## src/rtl/msdap_serial_tx.sv

```systemverilog
// msdap_serial_tx: multi-channel MSB-first serial word source for the MSDAP core.
// Tracks the Rj / coefficient / data sections and stops after a bounded data run.
module msdap_serial_tx #(
    parameter int NCH         = 2,
    parameter int WIDTH       = 16,
    parameter int DIV         = 34,
    parameter int RJ_WORDS    = 16,
    parameter int COEFF_WORDS = 512,
    parameter int CNT_W       = 32
) (
    input  logic                   sClk,
    input  logic                   reset_n,
    input  logic                   start,
    input  logic [CNT_W-1:0]       data_count,
    input  logic [NCH*WIDTH-1:0]   word_data,
    input  logic                   word_valid,
    output logic                   word_ready,
    input  logic                   in_ready,
    output logic                   bit_tick,
    output logic                   frame,
    output logic [NCH-1:0]         ser_data,
    output logic [1:0]             section,
    output logic [CNT_W-1:0]       words_sent,
    output logic                   busy,
    output logic                   done
);
    localparam int BW = WIDTH > 1 ? $clog2(WIDTH) : 1;
    localparam int DW = $clog2(DIV);
    localparam logic [CNT_W-1:0] RJ_N = CNT_W'(RJ_WORDS);
    localparam logic [CNT_W-1:0] RC_N = CNT_W'(RJ_WORDS + COEFF_WORDS);

    typedef enum logic [1:0] {S_IDLE, S_WAIT, S_SHIFT, S_DONE} state_t;

    state_t           state_q, state_d;
    logic [DW-1:0]    div_q, div_d;
    logic [BW-1:0]    bit_q, bit_d;
    logic [WIDTH-1:0] sr_q [NCH];
    logic [WIDTH-1:0] sr_d [NCH];
    logic             frame_q, frame_d;
    logic [1:0]       sec_q, sec_d;
    logic [CNT_W-1:0] cnt_q, cnt_d, limit_q, limit_d, inc;
    logic             last, fin;

    assign busy       = state_q == S_WAIT || state_q == S_SHIFT;
    assign done       = state_q == S_DONE;
    assign bit_tick   = busy && div_q == DW'(DIV - 1);
    assign inc        = cnt_q + 1'b1;
    assign last       = state_q == S_SHIFT && bit_tick && bit_q == '0;
    assign fin        = last && limit_q != '0 && inc == RC_N + limit_q;
    assign word_ready = bit_tick && in_ready && word_valid && (state_q == S_WAIT || (last && !fin));
    assign section    = done ? 2'd3 : sec_q;
    assign frame      = frame_q;
    assign words_sent = cnt_q;

    for (genvar c = 0; c < NCH; c++) begin : g_ser
        assign ser_data[c] = state_q == S_SHIFT && sr_q[c][WIDTH-1];
    end

    always_comb begin
        state_d = state_q;
        div_d   = busy ? (bit_tick ? '0 : div_q + 1'b1) : div_q;
        bit_d   = bit_q;
        sr_d    = sr_q;
        frame_d = bit_tick ? 1'b0 : frame_q;
        sec_d   = sec_q;
        cnt_d   = cnt_q;
        limit_d = limit_q;
        if ((state_q == S_IDLE || done) && start) begin
            state_d = S_WAIT;
            div_d   = '0;
            cnt_d   = '0;
            sec_d   = 2'd0;
            limit_d = data_count;
        end
        if (state_q == S_SHIFT && bit_tick && !last) begin
            for (int c = 0; c < NCH; c++) sr_d[c] = sr_q[c] << 1;
            bit_d = bit_q - 1'b1;
        end
        if (last) begin
            cnt_d   = inc;
            // once past the coefficients stay in DATA, even when the counter wraps
            sec_d   = (sec_q == 2'd2 || inc >= RC_N) ? 2'd2 : (inc >= RJ_N ? 2'd1 : 2'd0);
            state_d = fin ? S_DONE : S_WAIT;
        end
        if (word_ready) begin
            for (int c = 0; c < NCH; c++) sr_d[c] = word_data[c*WIDTH +: WIDTH];
            frame_d = 1'b1;
            bit_d   = BW'(WIDTH - 1);
            state_d = S_SHIFT;
        end
    end

    always_ff @(posedge sClk or negedge reset_n) begin
        if (!reset_n) begin
            state_q <= S_IDLE;
            div_q   <= '0;
            bit_q   <= '0;
            for (int c = 0; c < NCH; c++) sr_q[c] <= '0;
            frame_q <= 1'b0;
            sec_q   <= 2'd0;
            cnt_q   <= '0;
            limit_q <= '0;
        end else begin
            state_q <= state_d;
            div_q   <= div_d;
            bit_q   <= bit_d;
            sr_q    <= sr_d;
            frame_q <= frame_d;
            sec_q   <= sec_d;
            cnt_q   <= cnt_d;
            limit_q <= limit_d;
        end
    end
endmodule

```

## config.mk

```make
export PLATFORM = asap7
export DESIGN_NAME = msdap_serial_tx
export DESIGN_NICKNAME = d
export VERILOG_FILES = /design/src/rtl/msdap_serial_tx.sv
export SDC_FILE = /design/constraint.sdc
export NUM_CORES = 1
export LEC_CHECK = 0
export BUFFER_PORTS_ARGS = -buffer_cell BUFx2_ASAP7_75t_R
export CAP_MARGIN = 25
export CORE_AREA = 1 1 17.3 17.5
export CORNER = BC
export DETAILED_ROUTE_END_ITERATION = 8
export DIE_AREA = 0 0 18.3 18.5
export PLACE_DENSITY = 0.66
export REMOVE_ABC_BUFFERS = 1
export SLEW_MARGIN = 30
export SYNTH_ARGS = -nofsm -noshare
export SYNTH_HDL_FRONTEND = slang
export SYNTH_SLANG_ARGS = --single-unit
export TNS_END_PERCENT = 50
```

## constraint.sdc

```tcl
# times in ps, capacitances in fF
create_clock -name sClk -period 446 [get_ports sClk]
set_input_delay 0 -clock sClk [delete_from_list [all_inputs] [get_ports sClk]]
set_output_delay 0 -clock sClk [all_outputs]
set_load 0.5 [all_outputs]
```

Word level (Yosys, flattened, before mapping)
Index checks and enable logic that the tools add are counted.

Register bits after elaboration: 111. Bits of input ports: 69. Output and inout bits: 41. Logic and storage cells: 68.

Add/sub/neg operators: 4. Magnitude comparators: 2. Equal/unequal tests: 6. Mux-type cells: 20. Reductions and logical operators: 27.

Operators with widths (number): two-way mux 32 bit (4); adder 10 x 32 -> 32 bit (first input constant) (1); adder 32 x 1 -> 32 bit (second input constant) (1); equality test 32 bit (1); >= comparator 32 x 10 -> 1 bit (second input constant) (1); >= comparator 32 x 5 -> 1 bit (second input constant) (1); nonzero test 32 bit (1); two-way mux 6 bit (3); two-way mux 2 bit (8); logical AND 1 bit (13); two-way mux 4 bit (2); nonzero test 2 bit (4); adder 6 x 1 -> 6 bit (second input constant) (1); equality test 2 bit (second input constant) (3); equality test 6 bit (second input constant) (1); logical NOT 4 bit (1); logical OR 1 bit (4); subtractor 4 x 1 -> 4 bit (second input constant) (1); two-way mux 1 bit (3); nonzero test 3 bit (1); equality test 2 x 1 -> 1 bit (second input constant) (1); logical NOT 1 bit (2); logical NOT 2 bit (1).

Longest topological paths before layout
Depth in word-level cells: 12. Depth in mapped cells: 16. Depth with buffers taken out: 10.

Least setup slack after synthesis
Ideal clock, no wire load.

Path type: reg-to-reg. Start point: reg cnt_q[3], in the netlist words_sent[3]. End point: reg state_q[0]. Setup time: 14.7 ps. Data arrival time: 372.0 ps. Data required time: 431.3 ps. Slack: 59.3 ps. Stages on the path, launching flop included: 16. Buffers on the path: 5. Period minus slack after synthesis: 386.7 ps. Path through: DFFASRHQNx1 > BUFx6f > OR5x1 > BUFx3 > OR3x1 > BUFx6f > NOR3x1 > XNOR2x2 > XNOR2x2 > OR5x1 > OR5x1 > AO32x1 > BUFx6f > NAND2x2 > BUFx6f > OA21x2.

Word-level cells in the longest chain between the ends: 8. Elaborated cells on any way between the ends: 9. Those cells by class: 1 x add/sub; 1 x eq/ne; 1 x mux; 6 x reduce/logical.

RTL lines: start, declared (line 41) `logic [CNT_W-1:0] cnt_q, cnt_d, limit_q, limit_d, inc;`; start signal, assigned (line 110) `cnt_q <= cnt_d;`; adder 32 x 1 -> 32 bit (*) (line 47) `assign inc = cnt_q + 1'b1;`; equality test 32 bit (*) (line 49) `assign fin = last && limit_q != '0 && inc == RC_N + limit_q;`; logical AND 1 bit (*) (line 49); logical NOT 1 bit (*) (line 50) `assign word_ready = bit_tick && in_ready && word_valid && (state_q == S_WAIT || (last && !fin));`; logical AND 1 bit (*) (line 50); logical OR 1 bit (*) (line 50); logical AND 1 bit (*) (line 50); nonzero test 3 bit (no source line) or two-way mux 2 bit (tied branches); end signal, assigned (line 104) `state_q <= state_d;`; end, declared (line 34) `state_t state_q, state_d;`.

Mark *: on every way between the ends. The rest lies on a longest branch, timed or not. A chain may end at the register's enable or synchronous reset.

Worst setup path after layout
Start point: reg cnt_q[6], in the netlist words_sent[6]. End point: reg sr_q[17] (netlist name).

Word-level cells in the longest chain between the ends: 8. Elaborated cells on any way between the ends: 9. Those cells by class: 1 x add/sub; 1 x eq/ne; 1 x mux; 6 x reduce/logical.

RTL lines: adder 32 x 1 -> 32 bit (*) (line 47); equality test 32 bit (*) (line 49); logical AND 1 bit (*) (line 49); logical NOT 1 bit (*) (line 50); logical AND 1 bit (*) (line 50); logical OR 1 bit (*) (line 50); logical AND 1 bit (*) (line 50); two-way mux 32 bit or nonzero test 2 bit (tied branches); end signal, assigned (line 107) `sr_q <= sr_d;`; end, declared (line 37) `logic [WIDTH-1:0] sr_q [NCH];`.

Marked as above.

==> reports/results.tsv <==
metric	value	unit
outcome	finished, final reports clean	
clk buf depth	2	
gr usage total	10.2	%
fillcell total	1456	
Top-Level Pins	110	
Peak supply drop	1.42	mV
GP Congestion	0.620	
top cell type's share of synthesized area	35.7	%
final setup fails	0	
Cell Count, Final, Fillers Out	1434	
CTS buffer count	9	
Final min period	434	ps
Area growth syn-to-layout	29.2	%
largest net degree at the start of global routing	68	
Root Buffer	BUFx4	
number of global-route vias before repair	9404	
synth top area cells	DFFASRHQNx1, XNOR2x2, AO21x1	
Post-synth top cells	DFFASRHQNx1, AO21x1, NOR2x1	
R2R Setup Slk	12	ps
Main synth FF type	DFFASRHQNx1	
die height	18.5	um
Total Wirelength	2880	um
critical path launch point type	flop	
Vias/cell	7.01	
register area share after synthesis	35.7	%
Tightest Pin Transition	192	ps
die width	18.3	um
Post-Syn Area	118	um2
hold_sp	word_data[20]	
IO Port Bufs	109	
Yosys top cell by area	DFFASRHQNx1	
synth unique cells	38	
worst skew pair latency	54	ps
Antenna diodes	0	
max cap viols	0	
Setup Crit Path Kind	reg2reg	
DR WL M4	260	um
reg2reg end	sr_q[17]$_DFFE_PN0P_	
row count	60	
Slew headroom	39.9	%
TritonCTS clock tree	built	
share of post-route cells with drive strength above 1	46.7	%
FMAX	2300	MHz
Inst Count DP	1166	
Hold Path End	sr_q[4]$_DFFE_PN0P_	
Initial DRC Count	205	
Worst R2R Start	words_sent[6]$_DFFE_PN0P_	
H-tree depth	3	
critical path arrival	487	ps
register bit total from synthesis	111	
M2 WL	1120	um
antenna-violating nets left	0	
Worst Setup Slack, final	11.6	ps
Power Density	3590	nW/um2
Worst Skew	5.96	ps
synthesized instance count	862	
detailed-route via count	10057	
TritonCTS Sinks	111	
unrepaired setup endpoints after global routing	no	
grt total ovfl	0	
area of the multi-input gates	67.7	um2
crit path capture type	flop	
Lkg Pwr	101	nW
WHS Path Cells	6	
syn avg cell area	0.137	um2
per-cell routed wire length	2.01	um
Slew Viols, Final	0	
worst reg-to-reg path cell count	13	
Hold/Removal Path Class	in2reg	
cell with the most instances after synthesis	DFFASRHQNx1	
Hold Slack	1.70	ps
CP Max Fanout	34	
Final #Nets	1378	
DRT Pass-1 Iters	3	
Initial Utilization	44.7	%
ys async rst share	100	%
Reg area	42.1	um2
Core Box Area	263	um2
Pwr Total	0.547	mW
register clock-pin slew on the reported worst setup and hold paths	26	ps
Critical Path RT	498	ps
M3 WL	1400	um
design area	152	um2
dpl hpwl	2010	um
Post-route DRC	0	
final hold violations	0	
Final period util	97.4	%
full die area	339	um2
Ys Warns	1	
first-pass GRT wire length	4550	um
pre-CTS WS	36.0	ps
Post-Place Cell Area	131	um2
[metrics by stage]
step           utilization [%]  TNS (ps)
2_1_floorplan                -     -1377
3_3_place_gp              49.9         0
3_5_place_dp              49.9         0
4_1_cts                   57.5         0
5_1_grt                   57.8         0
6_report                  57.8         0
[metal layers]
| metal | share of wire, % | global-route usage, % | up-vias |
|---|---|---|---|
| M3 | 49 | 20.8 | 574 |
| M2 | 39 | 24.2 | 5568 |
| M1 | - | - | 3826 |
| M4 | 9.0 | 2.37 | 89 |
| M6 | 0 | 0 | 0 |
| M7 | 0 | 0 | - |
| M5 | 3.4 | 2.50 | 0 |
[placed cells by master (no fill, tap or decap), types with 3 or more instances in the layout]
cell type and n:
AND2x2 43, AND3x1 48, AND4x1 25, AND5x1 8, AO211x2 5, AO21x1 72, AO21x2 26, AO32x1 10
AOI211x1 5, AOI21x1 33, BUFx2 358, BUFx3 31, BUFx4 9, BUFx6f 4, DFFASRHQNx1 111, INVx1 54
NAND2x1 19, NOR2x1 57, NOR3x1 9, OA211x2 4, OA21x2 26, OA31x2 5, OAI21x1 26, OAI22x1 6
OR2x2 29, OR3x1 51, OR4x1 29, OR5x1 20, TIEHIx1 111, XNOR2x1 3, XNOR2x2 49, XOR2x2 9
[area by class of cell]
cell class              count  share of cell area, %
clock buffers              10                  0.756
clock inverters             6                  0.833
inverters                  54                   1.55
multi-input cells         629                   44.4
flip-flops and latches    111                   27.6
well taps                 120                   2.30
tie cells                 111                   3.19
repair buffers            393                   19.3
[worst max path at each step]
| stage | from | end | slack (ps) | cells past startpoint |
|---|---|---|---|---|
| final | words_sent[6]$_DFFE_PN0P_ | sr_q[17]$_DFFE_PN0P_ | 12 | 13 |
| after global routing | words_sent[3]$_DFFE_PN0P_ | word_ready | 4 | 12 |
| after detailed placement | words_sent[18]$_DFFE_PN0P_ | sr_q[16]$_DFFE_PN0P_ | 36 | 11 |
| after global placement | words_sent[12]$_DFFE_PN0P_ | sr_q[4]$_DFFE_PN0P_ | 39 | 11 |
| after CTS | words_sent[4]$_DFFE_PN0P_ | word_ready | 17 | 12 |
| after floorplan | words_sent[3]$_DFFE_PN0P_ | state_q[0]$_DFFE_PN0P_ | -43 | 10 |
[sequential cells by signal (all words and copies together) (netlist names)]
| register | flops |
|---|---|
| limit_q | 32 |
| sr_q | 32 |
| words_sent | 32 |
| div_q | 6 |
| bit_q | 4 |
| sec_q | 2 |
| state_q | 2 |
| frame | 1 |
[worst max-delay path, cell delays in order, from the launching register on]
cell         delay [ps]
DFFASRHQNx1          73
OR3x1                36
OR3x1                33
OR3x1                24
XNOR2x2              26
XNOR2x2              28
OR5x1                33
OR5x1                36
AO32x1               31
BUFx3                32
AND3x1               24
BUFx2                13
AO21x2               17
BUFx2                13
[report_power, final]
| group | internal (mW) | total (mW) | switching [mW] |
|---|---|---|---|
| logic | 0.0354 | 0.0637 | 0.0282 |
| registers | 0.260 | 0.260 | 0 |
| clock network | 0.0775 | 0.223 | 0.146 |
| total | 0.373 | 0.547 | 0.174 |
[cell families after synthesis]
family / synth area share [%]
compound gates: 21.2
simple gates: 27.8
flops: 35.7
other cells: 0.0371
buf+inv: 6.89
xor+xnor: 8.34
[repair_timing]
item,4_1_cts,5_1_grt
hold buffers,238,11
setup endpoints to repair,1,0
setup buffers,3,0
gates resized for setup,4,0
endpoints found under the hold margin,114,22
Note: power is estimated with default switching activity, not from simulation.
